==> config.mk <==
export PLATFORM = asap7
export DESIGN_NAME = counter_bank
export DESIGN_NICKNAME = d
export VERILOG_FILES = /design/src/rtl/counter_bank_pkg.sv /design/src/rtl/counter_bank_rr_arbiter.sv /design/src/rtl/counter_bank.sv
export SDC_FILE = /design/constraint.sdc
export NUM_CORES = 1
export LEC_CHECK = 0
export CORE_ASPECT_RATIO = 0.6
export CORE_UTILIZATION = 50
export CORNER = BC
export DETAILED_ROUTE_END_ITERATION = 7
export DONT_BUFFER_PORTS = 1
export GPL_TIMING_DRIVEN = 0
export PLACE_DENSITY = 0.67
export REMOVE_ABC_BUFFERS = 1
export SLEW_MARGIN = 15
export SYNTH_ARGS = -nofsm -noshare
export SYNTH_HDL_FRONTEND = slang
export SYNTH_SLANG_ARGS = --single-unit
==> constraint.sdc <==
# times in ps, capacitances in fF
create_clock -name clk -period 280 [get_ports clk]
set_input_delay 0 -clock clk [delete_from_list [all_inputs] [get_ports clk]]
set_output_delay 0 -clock clk [all_outputs]
set_load 0.5 [all_outputs]
==> src/rtl/counter_bank_pkg.sv <==
// Shared constants and helpers for the counter bank and its event arbiter.
package counter_bank_pkg;

    localparam int DEF_NCH    = 4;
    localparam int DEF_WIDTH  = 5;
    localparam int DEF_PERIOD = 10;

    // Index width for n items; a single item still needs a 1-bit field.
    function automatic int idx_w(input int n);
        return (n > 1) ? $clog2(n) : 1;
    endfunction

    // Reverse the low w bits of v; bits above w come back as zero.
    function automatic logic [31:0] bit_rev(input logic [31:0] v, input int w);
        logic [31:0] r;
        r = '0;
        for (int j = 0; j < 32; j++) begin
            r[j] = v[31-j];
        end
        return r >> (32 - w);
    endfunction

endpackage

==> src/rtl/counter_bank_rr_arbiter.sv <==
// Round-robin arbiter: N requests -> one-hot grant plus index.
// The pointer holds the first channel to consider and moves past each taken grant.
module rr_arbiter #(
    parameter int N  = 4,
    parameter int IW = 2
) (
    input  logic          clk,
    input  logic          rst,
    input  logic [N-1:0]  req,
    input  logic          adv,
    output logic [N-1:0]  gnt,
    output logic [IW-1:0] idx,
    output logic          any
);

    logic [IW-1:0] ptr_q;
    logic [N-1:0]  upper;

    always_comb begin
        upper = '0;
        gnt   = '0;
        idx   = '0;
        any   = |req;
        for (int i = 0; i < N; i++) begin
            upper[i] = req[i] && (IW'(i) >= ptr_q);
        end
        // Lowest request at/after the pointer, else lowest overall (wrap-around).
        for (int i = N - 1; i >= 0; i--) begin
            if (req[i]) idx = IW'(i);
        end
        if (|upper) begin
            for (int i = N - 1; i >= 0; i--) begin
                if (upper[i]) idx = IW'(i);
            end
        end
        for (int i = 0; i < N; i++) begin
            gnt[i] = any && (idx == IW'(i));
        end
    end

    always_ff @(posedge clk) begin
        if (rst) begin
            ptr_q <= '0;
        end else if (adv && any) begin
            ptr_q <= (idx == IW'(N - 1)) ? '0 : idx + 1'b1;
        end
    end

endmodule

==> src/rtl/counter_bank.sv <==
// Bank of prescaled step counters; every value change is reported once on an event port.
// ev_valid_o/ev_ready_i: a transfer happens on a rising edge with both high; while valid and not ready the payload holds.
module counter_bank
    import counter_bank_pkg::*;
#(
    parameter int             NCH    = DEF_NCH,
    parameter int             WIDTH  = DEF_WIDTH,
    parameter int             PERIOD = DEF_PERIOD,
    parameter logic [NCH-1:0] BITREV = '0
) (
    input  logic                    clk,
    input  logic                    rst,
    input  logic [NCH-1:0]          en_i,
    input  logic [NCH-1:0]          down_i,
    input  logic [NCH-1:0]          sat_i,
    input  logic [NCH-1:0]          load_i,
    input  logic [NCH*WIDTH-1:0]    load_val_i,
    output logic [NCH*WIDTH-1:0]    cnt_o,
    output logic                    ev_valid_o,
    input  logic                    ev_ready_i,
    output logic [idx_w(NCH)-1:0]   ev_ch_o,
    output logic [WIDTH-1:0]        ev_val_o,
    output logic [NCH-1:0]          overrun_o,
    input  logic                    clr_ovr_i
);

    localparam int CW = idx_w(NCH);
    localparam int PW = idx_w(PERIOD);
    localparam logic [WIDTH-1:0] MAXV = '1;

    logic [PW-1:0]    presc_q;
    logic             step;
    logic [WIDTH-1:0] cnt_q [NCH];
    logic [WIDTH-1:0] cnt_d [NCH];
    logic [NCH-1:0]   changed;
    logic [NCH-1:0]   pend_q;
    logic [NCH-1:0]   gnt;
    logic [NCH-1:0]   granted;
    logic [CW-1:0]    gnt_idx;
    logic             gnt_any;
    logic             take;
    logic [WIDTH-1:0] sel_val;

    assign step = (presc_q == PW'(PERIOD - 1));

    always_ff @(posedge clk) begin
        if (rst)       presc_q <= '0;
        else if (step) presc_q <= '0;
        else           presc_q <= presc_q + 1'b1;
    end

    always_comb begin
        changed = '0;
        for (int i = 0; i < NCH; i++) begin
            cnt_d[i] = cnt_q[i];
            if (load_i[i]) begin
                cnt_d[i] = load_val_i[i*WIDTH +: WIDTH];
            end else if (step && en_i[i]) begin
                if (down_i[i]) begin
                    if (cnt_q[i] != '0 || !sat_i[i]) cnt_d[i] = cnt_q[i] - 1'b1;
                end else begin
                    if (cnt_q[i] != MAXV || !sat_i[i]) cnt_d[i] = cnt_q[i] + 1'b1;
                end
            end
            changed[i] = (cnt_d[i] != cnt_q[i]);
        end
    end

    always_ff @(posedge clk) begin
        for (int i = 0; i < NCH; i++) begin
            if (rst) cnt_q[i] <= '0;
            else     cnt_q[i] <= cnt_d[i];
        end
    end

    // The output stage accepts a new event whenever it is empty or being drained.
    assign take    = !ev_valid_o || ev_ready_i;
    assign granted = take ? gnt : '0;

    rr_arbiter #(
        .N  (NCH),
        .IW (CW)
    ) u_arb (
        .clk (clk),
        .rst (rst),
        .req (pend_q),
        .adv (take),
        .gnt (gnt),
        .idx (gnt_idx),
        .any (gnt_any)
    );

    always_comb begin
        sel_val = '0;
        for (int i = 0; i < NCH; i++) begin
            if (gnt[i]) sel_val = cnt_q[i];
        end
    end

    // A change landing on a granted channel re-arms pending rather than counting as an overrun.
    always_ff @(posedge clk) begin
        if (rst) begin
            pend_q    <= '0;
            overrun_o <= '0;
        end else begin
            pend_q    <= (pend_q & ~granted) | changed;
            overrun_o <= (overrun_o & ~{NCH{clr_ovr_i}}) | (changed & pend_q & ~granted);
        end
    end

    always_ff @(posedge clk) begin
        if (rst) begin
            ev_valid_o <= 1'b0;
            ev_ch_o    <= '0;
            ev_val_o   <= '0;
        end else if (take) begin
            ev_valid_o <= gnt_any;
            if (gnt_any) begin
                ev_ch_o  <= gnt_idx;
                ev_val_o <= sel_val;
            end
        end
    end

    for (genvar i = 0; i < NCH; i++) begin : g_out
        assign cnt_o[i*WIDTH +: WIDTH] = BITREV[i] ? WIDTH'(bit_rev(32'(cnt_q[i]), WIDTH))
                                                   : cnt_q[i];
    end

endmodule

After elaboration in Yosys (flattened, before gate mapping)
Memory sizes are Yosys's and may differ from the RTL's.
Cells that the tools add are included.
W data, S select, Z words.
Storage, ports and cells
  register bits after elaboration: 22
  memory bits (writable): 20
  bits of input ports: 40
  output and inout bits: 32
  logic and storage cells: 122
  memories kept: 1
Memory list
  cnt_q: words 4, width 5, read ports 4, clocked after Yosys merged registers in 0, write ports 4, RTL line counter_bank.sv:33  | logic [WIDTH-1:0] cnt_q [NCH];
Operators by class
  add/sub/neg operators: 10
  order comparisons: 3
  equality and inequality tests: 12
  mux-type cells: 42
  bitwise logic cells: 12
  reductions and logical operators: 35
Operators with widths (number)
  $mux W5: 28
  $add A5 B1 Y5 const B: 4
  $mux W2: 10
  $ne A5 B5 Y1: 4
  $ne A5 B5 Y1 const B: 4
  $reduce_bool A5 Y1: 4
  $sub A5 B1 Y5 const B: 4
  $and A4 B4 Y4: 4
  $logic_and A1 B1 Y1: 12
  $logic_or A1 B1 Y1: 9
  $not A4 Y4: 2
  $or A4 B4 Y4: 2
  $reduce_or A4 Y1: 2
  $logic_not A1 Y1: 5
  $add A4 B1 Y4 const B: 1
  $eq A2 B2 Y1 const B: 2
  $eq A4 B4 Y1 const B: 1
  $ge A1 B2 Y1 const A: 2
  $mux W4: 1
  $or A1 B1 Y1: 4
  $mux W1: 3
  $add A2 B1 Y2 const B: 1
  $eq A2 B1 Y1 const B: 1
  $ge A2 B2 Y1 const A: 1
  other kinds (3): 3

Logic depth before layout (Yosys ltp)
Gate-level depths: netlist of the first run.
  word-level depth: 15
  mapped depth: 8
  mapped depth without buffers: 6

Hierarchy
A second synthesis of the first run with hierarchy kept.
Second synthesis, totals
  cells, all modules: 525
  area total of the unflattened synthesis: 60.872 µm²
Modules (own cells, without submodules)
  counter_bank: instances 1, cells each 488, area an instance 56.410 µm²
  rr_arbiter: instances 1, cells each 37, area an instance 4.461 µm²

Worst setup path before layout of the first run
Ideal clock, no wire load.
  kind: reg-to-reg
  start point: mem cnt_q[2][3] in the netlist's numbering
  end point: reg overrun_o[2]
  setup time: 15.0 ps
  data arrival time: 195.7 ps
  data required time: 265.0 ps
  path slack: 69.4 ps
  cell stages (with the launch flop): 8
  clock period less this slack: 210.6 ps
  path through: DFFHQNx1 > BUFx6f > OR4x1 > OA33x2 > OR3x1 > AO32x1 > OA211x2 > OAI21x1
RTL lines
  start: declaration: RTL line counter_bank.sv:33
  end signal: assignment: RTL line counter_bank.sv:107  | overrun_o <= (overrun_o & ~{NCH{clr_ovr_i}}) | (changed & pend_q & ~granted);
  end: declaration: RTL line counter_bank.sv:23  | output logic [NCH-1:0] overrun_o,

==> results by group, run 1 <==
Outcome
  • Outcome: finished clean

Synth
  • Post-synthesis sequential area ratio: between 20 and 25%
  • Post-Syn Area: 56.6 sq um
  • Top cell type by total area after synthesis: DFFHQNx1
  • Share of the synthesized area in the top cell type: 21.6%
  • Synth cell types: 40
  • Ys async rst share: 0%
  • Flops & latches, synth: 42
  • Synthesized instance count: approximately 500
  • Ys flop type: DFFHQNx1
  • Count leader, synth: INVx1
  • Mean Syn Cell Area: about 0.12 sq um
  • Synth top cells by count: 60 x INVx1, 42 x DFFHQNx1, 32 x AND3x1
  • Ys Warns: 1
  • Most area-consuming cells after synthesis: DFFHQNx1 22%, XNOR2x2 6.2%, OA21x2 5.2%, AND3x1 4.9%, OA211x2 4.7%

Clock network
  • Clk Latency, worst-skew pair: 43 ps
  • Clock Root Buffer: BUFx4
  • Num CTS Buffers: 5
  • CTS clk-pin slew, worst paths: 18 ps
  • H-tree levels: 2
  • CTS Buffer Depth: 2
  • CTS sink cnt: 42
  • CTS tree: done

Drt
  • Drc violations: 0
  • Via Count: about 4900
  • Final ANT Viol Nets: 0
  • First-pass iteration count of the detailed router: 4
  • Total Wirelength: about 1300 um
  • Wirelength per Cell: 2.22 um
  • Vias per Instance: around 8
  • Detailed router's first-iteration violation count: 203

STA
  • Final setup margin: 24.3 ps
  • Worst Tran Pin Value: 188 ps
  • Period Utilization, post-route: 91.3%
  • RSZ-0062 raised after global routing: no
  • Slew Viols, Final: 0
  • Post-Route Setup TNS: 0 ps
  • Clock skew: 2.36 ps
  • Post-layout min period: 256 ps
  • Final Hold Slack: 1.36 ps
  • Relative slew slack: 41.4%
  • Final setup fails: 0
  • Fmax achieved: 3910 MHz
  • Hold Vio Cnt, Final: 0

Floorplan
  • Row count: 30
  • Io pins: 72
  • Die width: 15.7 um
  • Initial Utilization: 51.2%
  • Die area: about 160 sq um
  • Core area: 111 sq um
  • Die height: 10.2 um

Pwr
  • Int Power: 0.449 mW
  • Sequential share of power: 43.1%
  • Logic pwr share: 38.5%
  • P_sw: 0.226 mW
  • Sw frac: between 30% and 40%
  • Max rail drop VDD: 0.00341 V
  • Lkg Pwr: 38.0 nW
  • Clock share of power: between 10% and 20%
  • Pwr/cell area: around 11000 nW/um^2

Worst setup path
  • Critical path data arrival time: 293 ps
  • Worst-path cell chain: OR4x1 > OA33x2 > OR3x1 > AO32x1 > OA211x2 > OAI21x1 > BUFx2
  • CP startpoint kind: flop
  • Crit-path slowest cell: DFFHQNx1
  • Crit path max fanout: 13
  • WS Path Type: reg2reg
  • Crit path largest cell delay: 71 ps
  • Worst endpoint required time: 317 ps
  • CP Capture Type: flop
  • Buf/Inv on CP: 1
  • CP top delay family: compound AO/OA/AOI/OAI gates

Finish
  • Fraction of layout cells with a size suffix above 1: approximately two fifths
  • Antenna fix cells: 0
  • Area delta synth->final: 10.2%
  • Final core utilization: 56.4%
  • Layout Cells excl Fill: 605
  • Nets: 585

GRT
  • GRT overflow: 0
  • First-pass GRT wire length: 2110 um
  • Gr usage total: about a tenth
  • Vias in the first global route: 4331
  • Largest net degree at the start of global routing: 38

Place
  • Setup WS pre-CTS: 35.9 ps
  • Post-DP HPWL: about 950 um
  • Placer Congestion: 0.551
  • Number of port buffers: 0
  • Dpl cells: around 500

Hold path
  • Hold WC Path Type: in2reg

Job
  • Maxcap violations: 0
[cell usage in the layout (no fill, tap or decap), drive strengths merged, types with 22 or more instances in the layout]
cell type,synthesis,routed
BUF,41,97
INV,61,61
DFFHQN,42,42
AND3,32,32
OA21,29,29
NAND2,28,28
AO21,26,26
AND2,25,25
OR3,25,25
OA211,23,23
XNOR2,23,23
OR4,22,22
[worst reg2reg max path, stage by stage (launching register included)]
cell	delay [ps]
DFFHQNx1	71
OR4x1	48
OA33x2	34
OR3x1	21
AO32x1	23
OA211x2	30
OAI21x1	10
BUFx2	14
[logic make-up after synthesis]
group / synth area share, %
AOI/OAI and AO/OA: 30.2
xor gates and xnor gates: 8.24
buffers and inverters: 10.4
DFF: 21.6
and+or+nand+nor: 29.5
[power by group through the flow]
stage                     clock network [mW]  logic, mW  registers (mW)
final                                  0.124      0.260           0.291
after global routing                   0.135      0.271           0.292
after CTS                              0.127      0.258           0.290
after detailed placement                   0      0.224           0.298
after global placement                     0      0.222           0.298
after floorplan                            0      0.204           0.293
[layout make-up]
class                           count  area, sq um
Fill cell                         597         48.3
Clock buffer                        7        0.656
Timing Repair Buffer               90         6.56
Tap cell                           60         1.75
Inverter                           61         2.68
Sequential cell                    42         12.2
Multi-Input combinational cell    345         38.5
[registers in the layout (all words and copies together) (netlist names)]
register	cells
pend_q	4
ev_valid_o	1
ev_val_o	5
overrun_o	4
cnt_q	20
ev_ch_o	2
u_arb.ptr_q	2
presc_q	4
[per-stage QoR]
stage / cell area (sq um) / total power [mW]
after detailed placement: 55.2 / 0.522
after global placement: 55.2 / 0.520
after CTS: 62.2 / 0.675
after floorplan: 53.4 / 0.496
after global routing: 62.4 / 0.698
final: 62.4 / 0.675
[final timing paths]
kind | depth (start not counted) | slack, ps | startpoint | end
worst max-delay path | 7 | 24 | cnt_q[2][1]$_SDFF_PP0_ | overrun_o[2]$_SDFF_PP0_
worst max register to register | 7 | 24 | cnt_q[2][1]$_SDFF_PP0_ | overrun_o[2]$_SDFF_PP0_
worst min register to register | 2 | 47 | overrun_o[1]$_SDFF_PP0_ | overrun_o[1]$_SDFF_PP0_
worst min-delay path | 4 | 1 | load_i[3] | cnt_q[3][1]$_SDFF_PP0_
[layer usage]
metal	routed length [um]	part of all wire, %	GRT usage (%)
M7	0	0	0
M2	546	41	24.8
M3	571	42	18.5
M6	1	0.074	0
M4	175	13	4.23
M5	51	3.8	2.21
[what timing repair did]
action | in CTS | in global routing
gates resized for setup | 0 | 0
hold buffers | 87 | 3
hold endpoints to repair | 28 | 3
setup buffers | 0 | 0
Note: power is estimated with default switching activity, not from simulation.
==> inputs of run 2 (changes only) <==
ABC_AREA = 1   (was unset)
==> run 2 against run 1 <==
  * Core utilization is 0.60 points higher
  * Sequential power down 4%
  * Synthesized cell count rose by 20%
  * Synthesized area grew 22%
  * First-iteration DRC count decreased by 64%
  * Critical path depth rose by 7
  * Critical path type unchanged
  * Largest cell class unchanged
==> results by group, run 2 <==
Floorplan
  • Row count: 33 (was 30)
  • Die height: 11.1 um (was 10.2 um)
  • Die width: 17.1 um (was 15.7 um)
  • Io pins: 72 (unchanged)
  • Initial Utilization: 51.3% (was 51.2%)
  • Die area: 190 sq um (was 161 sq um)
  • Core area: 134 sq um (was 111 sq um)

Worst setup path
  • R2R setup slack: 23 ps (was 24 ps)
  • CP Launch Point: cnt_q[2][2]$_SDFF_PP0_ (was cnt_q[2][1]$_SDFF_PP0_)
  • CP startpoint kind: flop (unchanged)
  • Worst endpoint required time: 318 ps (was 317 ps)
  • Critical path data arrival time: 294 ps (was 293 ps)
  • WS Path Type: reg2reg (unchanged)
  • R2r endpoint: overrun_o[2]$_SDFF_PP0_ (unchanged)
  • Crit path max fanout: 6 (was 13)
  • End point of the critical path: overrun_o[2]$_SDFF_PP0_ (unchanged)
  • CP Capture Type: flop (unchanged)
  • Worst R2R Start: cnt_q[2][2]$_SDFF_PP0_ (was cnt_q[2][1]$_SDFF_PP0_)
  • R2r worst-path depth: 14 (was 7)

Drt
  • Vias per Instance: 6.82 (was 8.10)
  • Total Wirelength: 1470 um (was 1350 um)
  • Routed wl M3: 641 um (was 571 um)
  • First-pass iteration count of the detailed router: 3 (was 4)
  • Post-route M2 wirelength: 643 um (was 546 um)
  • Wirelength per Cell: 1.96 um (was 2.22 um)
  • Final ANT Viol Nets: 0 (unchanged)
  • M4 Wirelength: 155 um (was 175 um)
  • Via Count: 5111 (was 4902)
  • Detailed router's first-iteration violation count: 74 (was 203)
  • Drc violations: 0 (unchanged)

Place
  • Placer Congestion: 0.562 (was 0.551)
  • Number of port buffers: 0 (unchanged)
  • Post-DP HPWL: 1130 um (was 947 um)
  • Setup WS pre-CTS: 37.1 ps (was 35.9 ps)

Finish
  • Most frequent cells in the layout: 109 x BUFx2, 82 x INVx1, 62 x NOR2x1 (was 92 x BUFx2, 60 x INVx1, 42 x DFFHQNx1)
  • Fraction of layout cells with a size suffix above 1: 38.9% (was 40.7%)
  • Top flop regs: cnt_q (20), ev_val_o (5) (unchanged)
  • Largest reg by FF count: cnt_q (unchanged)
  • Antenna fix cells: 0 (unchanged)
  • Fillers: 744 (was 597)
  • Area delta synth->final: 11.2% (was 10.2%)
  • Nets: 722 (was 585)
  • Most common cell after layout, fill and taps aside: BUFx2 (unchanged)
  • Max reg flops: 20 (unchanged)

STA
  • Final setup fails: 0 (unchanged)
  • Period Utilization, post-route: 91.7% (was 91.3%)
  • RSZ-0062 raised after global routing: no (unchanged)
  • Worst Tran Pin Value: 121 ps (was 188 ps)
  • Post-Route Setup TNS: 0 ps (unchanged)
  • Relative slew slack: 62.2% (was 41.4%)
  • Post-layout min period: 257 ps (was 256 ps)
  • Clock skew: 2.69 ps (was 2.36 ps)
  • Hold Vio Cnt, Final: 0 (unchanged)
  • Final setup margin: 23.3 ps (was 24.3 ps)
  • Slew Viols, Final: 0 (unchanged)
  • Fmax achieved: 3890 MHz (was 3910 MHz)

Synth
  • Share of the synthesized area in the top cell type: 17.8% (was 21.6%)
  • Ys async rst share: 0% (unchanged)
  • Mean Syn Cell Area: 0.117 sq um (was 0.116 sq um)
  • Synthesized instance count: 589 (was 489)
  • Most area-consuming cells after synthesis: DFFHQNx1 18%, OAI21x1 9.8%, AOI21x1 8.0%, NOR2x1 7.9%, NAND2x1 6.7% (was DFFHQNx1 22%, XNOR2x2 6.2%, OA21x2 5.2%, AND3x1 4.9%, OA211x2 4.7%)
  • Synth top cells by count: 82 x INVx1, 62 x NOR2x1, 58 x OAI21x1 (was 60 x INVx1, 42 x DFFHQNx1, 32 x AND3x1)
  • Top cell type by total area after synthesis: DFFHQNx1 (unchanged)
  • Synth cell types: 30 (was 40)
  • Post-Syn Area: 68.8 sq um (was 56.6 sq um)
  • Ys Warns: 1 (unchanged)
  • Flops & latches, synth: 42 (unchanged)
  • Post-synthesis sequential area ratio: 17.8% (was 21.6%)
  • Count leader, synth: INVx1 (unchanged)
  • Ys flop type: DFFHQNx1 (unchanged)

GRT
  • Largest net degree at the start of global routing: 21 (was 38)
  • GRT overflow: 0 (unchanged)
  • Vias in the first global route: 4901 (was 4331)
  • First-pass GRT wire length: 2380 um (was 2110 um)
  • Gr usage total: 9.61% (was 10.2%)

Hold path
  • Hold WC Path Type: in2reg (unchanged)

Outcome
  • Outcome: finished clean (unchanged)

Job
  • Maxcap violations: 0 (unchanged)

Clock network
  • Clock Root Buffer: BUFx4 (unchanged)
  • Num CTS Buffers: 5 (unchanged)
  • CTS clk-pin slew, worst paths: 21 ps (was 18 ps)
  • CTS Buffer Depth: 2 (unchanged)
  • H-tree levels: 2 (unchanged)
  • Post-cts sizing count: 0 (unchanged)
  • CTS sink cnt: 42 (unchanged)
  • CTS tree: done (unchanged)
  • Clk Latency, worst-skew pair: 44 ps (was 43 ps)

Pwr
  • P_sw: 0.297 mW (was 0.226 mW)
  • Lkg Pwr: 46.6 nW (was 38.0 nW)
  • Int Power: 0.440 mW (was 0.449 mW)
  • Sequential share of power: 37.7% (was 43.1%)
  • Clock share of power: 18.7% (was 18.4%)
  • Sw frac: 40.3% (was 33.5%)
  • Pwr/cell area: 9640 nW/um^2 (was 10800 nW/um^2)
  • Max rail drop VDD: 0.00336 V (was 0.00341 V)
  • Logic pwr share: 43.7% (was 38.5%)
[run 2: how the worst min path moves through the flow]
stage | from | to | slack [ps] | cells past startpoint
floorplan | rst | ev_ch_o[0]$_SDFFE_PP0P_ | -5 | 1
global placement | rst | overrun_o[0]$_SDFF_PP0_ | -3 | 1
detailed placement | rst | pend_q[0]$_SDFF_PP0_ | -3 | 1
CTS | down_i[0] | cnt_q[0][4]$_SDFF_PP0_ | 0.4 | 6
global route | down_i[0] | cnt_q[0][4]$_SDFF_PP0_ | 0.4 | 6
finish | down_i[0] | cnt_q[0][4]$_SDFF_PP0_ | 0.9 | 6
[run 2: cell type report]
| class | count | area [sq um] | share of cell area (%) |
|---|---|---|---|
| Multi-Input combinational cell | 423 | 48.8 | 63.8 |
| Clock inverter | 3 | 0.248 | 0.324 |
| Tap cell | 66 | 1.92 | 2.52 |
| Inverter | 101 | 4.83 | 6.31 |
| Sequential cell | 42 | 12.2 | 16.0 |
| Clock buffer | 5 | 0.510 | 0.667 |
| Timing Repair Buffer | 109 | 7.95 | 10.4 |
[run 2: logic make-up after synthesis]
group           count (synthesis)  synth area share [%]
xor+xnor                       28                  6.53
flops                          42                  17.8
compound gates                183                  30.9
buf+inv                       124                  11.3
simple gates                  212                  33.5
[run 2: worst max-delay path, cell delays in order (launching register included)]
cell and delay (ps):
DFFHQNx1 65, NAND2x2 25, NOR2x2 14, NAND2x2 12
OAI21x1 16, NOR2x1 11, OAI21x1 13, INVx2 9
OAI21x1 8, NAND2x1 12, NOR2x1 10, NAND2x1 15
OAI21x1 11, AOI21x1 9, BUFx2 16
[run 2: what timing repair did]
item,in CTS,in global routing
hold endpoints to repair,38,0
hold buffers,109,0
setup buffers,0,0
[run 2: metal layers]
layer,global-route usage [%],vias up,part of all wire (%)
M5,1.18,0,2.0
M4,3.46,36,11
M1,-,2068,-
M7,0,-,0
M2,24.4,2758,44
M6,0,0,0
M3,17.6,249,44
[run 2: power by group through the flow]
| stage | logic, mW | clock network (mW) | registers, mW |
|---|---|---|---|
| after floorplan | 0.251 | 0 | 0.283 |
| after global placement | 0.271 | 0 | 0.286 |
| after detailed placement | 0.275 | 0 | 0.286 |
| after CTS | 0.322 | 0.140 | 0.278 |
| after global routing | 0.338 | 0.147 | 0.279 |
| final | 0.322 | 0.138 | 0.278 |
[run 2: metrics by stage]
stage | hold WS, ps | area (sq um) | instances | power (mW) | util [%]
final | 0.932 | 76.5 | 749 | 0.737 | 57.0
after global routing | 0.360 | 76.5 | 749 | 0.764 | 57.0
after CTS | 0.364 | 76.5 | 749 | 0.740 | 57.0
after detailed placement | -2.54 | 67.8 | 632 | 0.561 | 50.5
after global placement | -2.54 | 67.8 | 632 | 0.557 | 50.5
after floorplan | -5.27 | 65.9 | 566 | 0.534 | -
==> inputs of run 3 (changes only) <==
REMOVE_ABC_BUFFERS = unset   (was 1)
SYNTH_HIERARCHICAL = 1   (was unset)
SYNTH_MINIMUM_KEEP_SIZE = 0   (was unset)
==> run 3 against run 2 <==
  * Global-route usage shrank 0.32 points
  * Clock skew shrank 0.29 ps
  * Synthesized cell count grew 1.0%
  * Clock power grew 52%
  * Sequential power shrank 4%
  * Die area shrank 3.9%
  * Worst hold slack gained 0.34 ps
  * Via count shrank 1.8%
  * Register-to-register slack gained 3 ps
  * Largest power group unchanged
==> results by group, run 3 <==
Drt
  • M4 Wirelength: 145 um (was 155 um)
  • Post-route M2 wirelength: 597 um (was 643 um)
  • First-pass iteration count of the detailed router: 4 (was 3)
  • Drc violations: 0 (unchanged)
  • Via Count: 5021 (was 5111)
  • Wirelength per Cell: 1.82 um (was 1.96 um)
  • Total Wirelength: 1380 um (was 1470 um)
  • Final ANT Viol Nets: 0 (unchanged)
  • Routed wl M3: 594 um (was 641 um)
  • Detailed router's first-iteration violation count: 109 (was 74)
  • Vias per Instance: 6.62 (was 6.82)
  • Top layer in use: M5 (unchanged)

Finish
  • Most common cell after layout, fill and taps aside: BUFx2 (unchanged)
  • Multi-input gate area: 46.0 sq um (was 48.8 sq um)
  • Nets: 733 (was 722)
  • Top flop regs: cnt_q (20), ev_val_o (5) (unchanged)
  • Fillers: 725 (was 744)
  • Largest reg by FF count: cnt_q (unchanged)
  • Area delta synth->final: 14.9% (was 11.2%)
  • Max reg flops: 20 (unchanged)
  • Fraction of layout cells with a size suffix above 1: 36.9% (was 38.9%)
  • Antenna fix cells: 0 (unchanged)
  • Most frequent cells in the layout: 103 x BUFx2, 98 x INVx1, 66 x NOR2x1 (was 109 x BUFx2, 82 x INVx1, 62 x NOR2x1)
  • Reg area: 12.2 sq um (unchanged)

Clock network
  • CTS clk-pin slew, worst paths: 21 ps (about the same)
  • Postcts setup bufs: 0 (unchanged)
  • Clock Root Buffer: BUFx4 (unchanged)
  • CTS sink cnt: 42 (unchanged)
  • CTS Buffer Depth: 2 (unchanged)
  • CTS tree: done (unchanged)
  • Num CTS Buffers: 5 (unchanged)
  • H-tree levels: 2 (unchanged)
  • Clk Latency, worst-skew pair: 44 ps (about the same)

Synth
  • Ys Warns: 33 (was 1)
  • Share of the synthesized area in the top cell type: 18.7% (was 17.8%)
  • Post-Syn Area: 65.7 sq um (was 68.8 sq um)
  • Mean Syn Cell Area: 0.110 sq um (was 0.117 sq um)
  • Ys flop type: DFFHQNx1 (unchanged)
  • Count leader, synth: INVx1 (unchanged)
  • Synth cell types: 29 (was 30)
  • Synth top cells by count: 98 x INVx1, 66 x NOR2x1, 62 x NAND2x1 (was 82 x INVx1, 62 x NOR2x1, 58 x OAI21x1)
  • Most area-consuming cells after synthesis: DFFHQNx1 19%, OAI21x1 10%, NOR2x1 8.8%, NAND2x1 8.3%, XOR2x2 6.8% (was DFFHQNx1 18%, OAI21x1 9.8%, AOI21x1 8.0%, NOR2x1 7.9%, NAND2x1 6.7%)
  • Post-synthesis sequential area ratio: 18.7% (was 17.8%)
  • Post-Syn Nets: 635
  • Top cell type by total area after synthesis: DFFHQNx1 (unchanged)
  • Flops & latches, synth: 42 (unchanged)
  • Ys async rst share: 0% (unchanged)
  • Synthesized instance count: 595 (was 589)

GRT
  • GRT overflow: 0 (unchanged)
  • Largest net degree at the start of global routing: 14 (was 21)
  • First-pass GRT wire length: 2220 um (was 2380 um)
  • Vias in the first global route: 4769 (was 4901)
  • Gr usage total: 9.30% (was 9.61%)

Pwr
  • Logic pwr share: 42.7% (was 43.7%)
  • Clock share of power: 25.2% (was 18.7%)
  • P_sw: 0.301 mW (was 0.297 mW)
  • Lkg Pwr: 48.2 nW (was 46.6 nW)
  • Sw frac: 36.1% (was 40.3%)
  • Max rail drop VDD: 0.00378 V (was 0.00336 V)
  • Sequential share of power: 32.1% (was 37.7%)
  • Pwr/cell area: 11000 nW/um^2 (was 9640 nW/um^2)
  • Int Power: 0.532 mW (was 0.440 mW)
  • Tot Pwr: 0.833 mW (was 0.737 mW)

Job
  • Maxcap violations: 0 (unchanged)

Floorplan
  • Die height: 10.9 um (was 11.1 um)
  • Die area: 183 sq um (was 190 sq um)
  • Die width: 16.8 um (was 17.1 um)
  • Initial Utilization: 51.5% (was 51.3%)
  • Row count: 32 (was 33)
  • Core area: 127 sq um (was 134 sq um)
  • Io pins: 72 (unchanged)

Place
  • Number of port buffers: 0 (unchanged)
  • Placer Congestion: 0.586 (was 0.562)
  • Setup WS pre-CTS: 25.2 ps (was 37.1 ps)
  • Post-DP HPWL: 1100 um (was 1130 um)

Worst setup path
  • Crit path max fanout: 10 (was 6)
  • CP Capture Type: flop (unchanged)
  • WS Path Type: reg2reg (unchanged)
  • Critical path data arrival time: 291 ps (was 294 ps)
  • Worst endpoint required time: 317 ps (was 318 ps)
  • R2R setup slack: 26 ps (was 23 ps)
  • CP startpoint kind: flop (unchanged)

STA
  • Final setup margin: 26.2 ps (was 23.3 ps)
  • Worst Tran Pin Value: 60.5 ps (was 121 ps)
  • Slew Viols, Final: 0 (unchanged)
  • RSZ-0062 raised after global routing: no (unchanged)
  • Post-layout min period: 254 ps (was 257 ps)
  • Fmax achieved: 3940 MHz (was 3890 MHz)
  • Relative slew slack: 81.1% (was 62.2%)
  • Hold Vio Cnt, Final: 0 (unchanged)
  • Clock skew: 2.40 ps (was 2.69 ps)
  • Period Utilization, post-route: 90.6% (was 91.7%)
  • Final setup fails: 0 (unchanged)
  • Post-Route Setup TNS: 0 ps (unchanged)

Hold path
  • Hold WC Path Type: in2reg (unchanged)

Outcome
  • Outcome: finished clean (unchanged)
==> run 3: what timing repair did <==
action,CTS,global route
hold buffers,91,0
hold endpoints to repair,33,0
gates resized for setup,0,0
==> run 3: worst paths after layout <==
path / from / end / depth (start not counted)
worst max-delay path: pend_q[0]$_SDFF_PP0_ / ev_val_o[0]$_SDFFE_PP0P_ / 11
worst min-delay path: load_val_i[0] / pend_q[0]$_SDFF_PP0_ / 7
worst max register to register: pend_q[0]$_SDFF_PP0_ / ev_val_o[0]$_SDFFE_PP0P_ / 11
worst min register to register: pend_q[3]$_SDFF_PP0_ / pend_q[3]$_SDFF_PP0_ / 2
==> run 3: power by group through the flow <==
stage          combinational [mW]  sequential [mW]  clock, mW
5_1_grt                     0.373            0.268      0.217
3_3_place_gp                0.319            0.275          0
3_5_place_dp                0.323            0.275          0
6_report                    0.356            0.267      0.210
4_1_cts                     0.356            0.267      0.211
2_1_floorplan               0.296            0.274          0
==> run 3: per-layer routing <==
layer	track usage [%]	up-vias
M1	-	2065
M3	16.8	243
M2	23.1	2666
M4	3.54	47
M5	1.86	0
M7	0	-
M6	0	0
==> run 3: layout make-up <==
class / count / area share, %
multi-input cells: 419 / 61.0
flip-flops and latches: 42 / 16.2
inverters: 112 / 6.94
plain buffers: 22 / 2.82
well taps: 64 / 2.47
clock buffers: 8 / 1.72
repair buffers: 91 / 8.79
==> run 3: critical path, stage by stage (launching register included) <==
cell      delay, ps
DFFHQNx1         41
INVx1            20
NOR2x1           17
AND2x2           19
OAI21x1          23
AND2x2           23
BUFx2            25
AO21x1           16
AND3x1           18
AO21x1           12
AND2x2           14
OA21x2           15
==> run 3: logic make-up (layout without fill, tap and decap cells) <==
kind of cell	after synthesis	count (layout)	synth area share [%]
buffers and inverters	134	233	11.2
AO/OA/AOI/OAI	171	171	29.3
XOR/XNOR	29	29	7.08
flip-flops	42	42	18.7
AND/OR/NAND/NOR	219	219	33.7
==> run 3: stage by stage <==
step,utilization (%),instance area [sq um],instances,hold slack [ps]
after floorplan,-,65.7,595,6.93
after global placement,53.0,67.5,659,7.94
after detailed placement,53.0,67.5,659,8.69
after CTS,59.2,75.5,758,0.00595
after global routing,59.2,75.5,758,0.0924
final,59.2,75.5,758,1.28
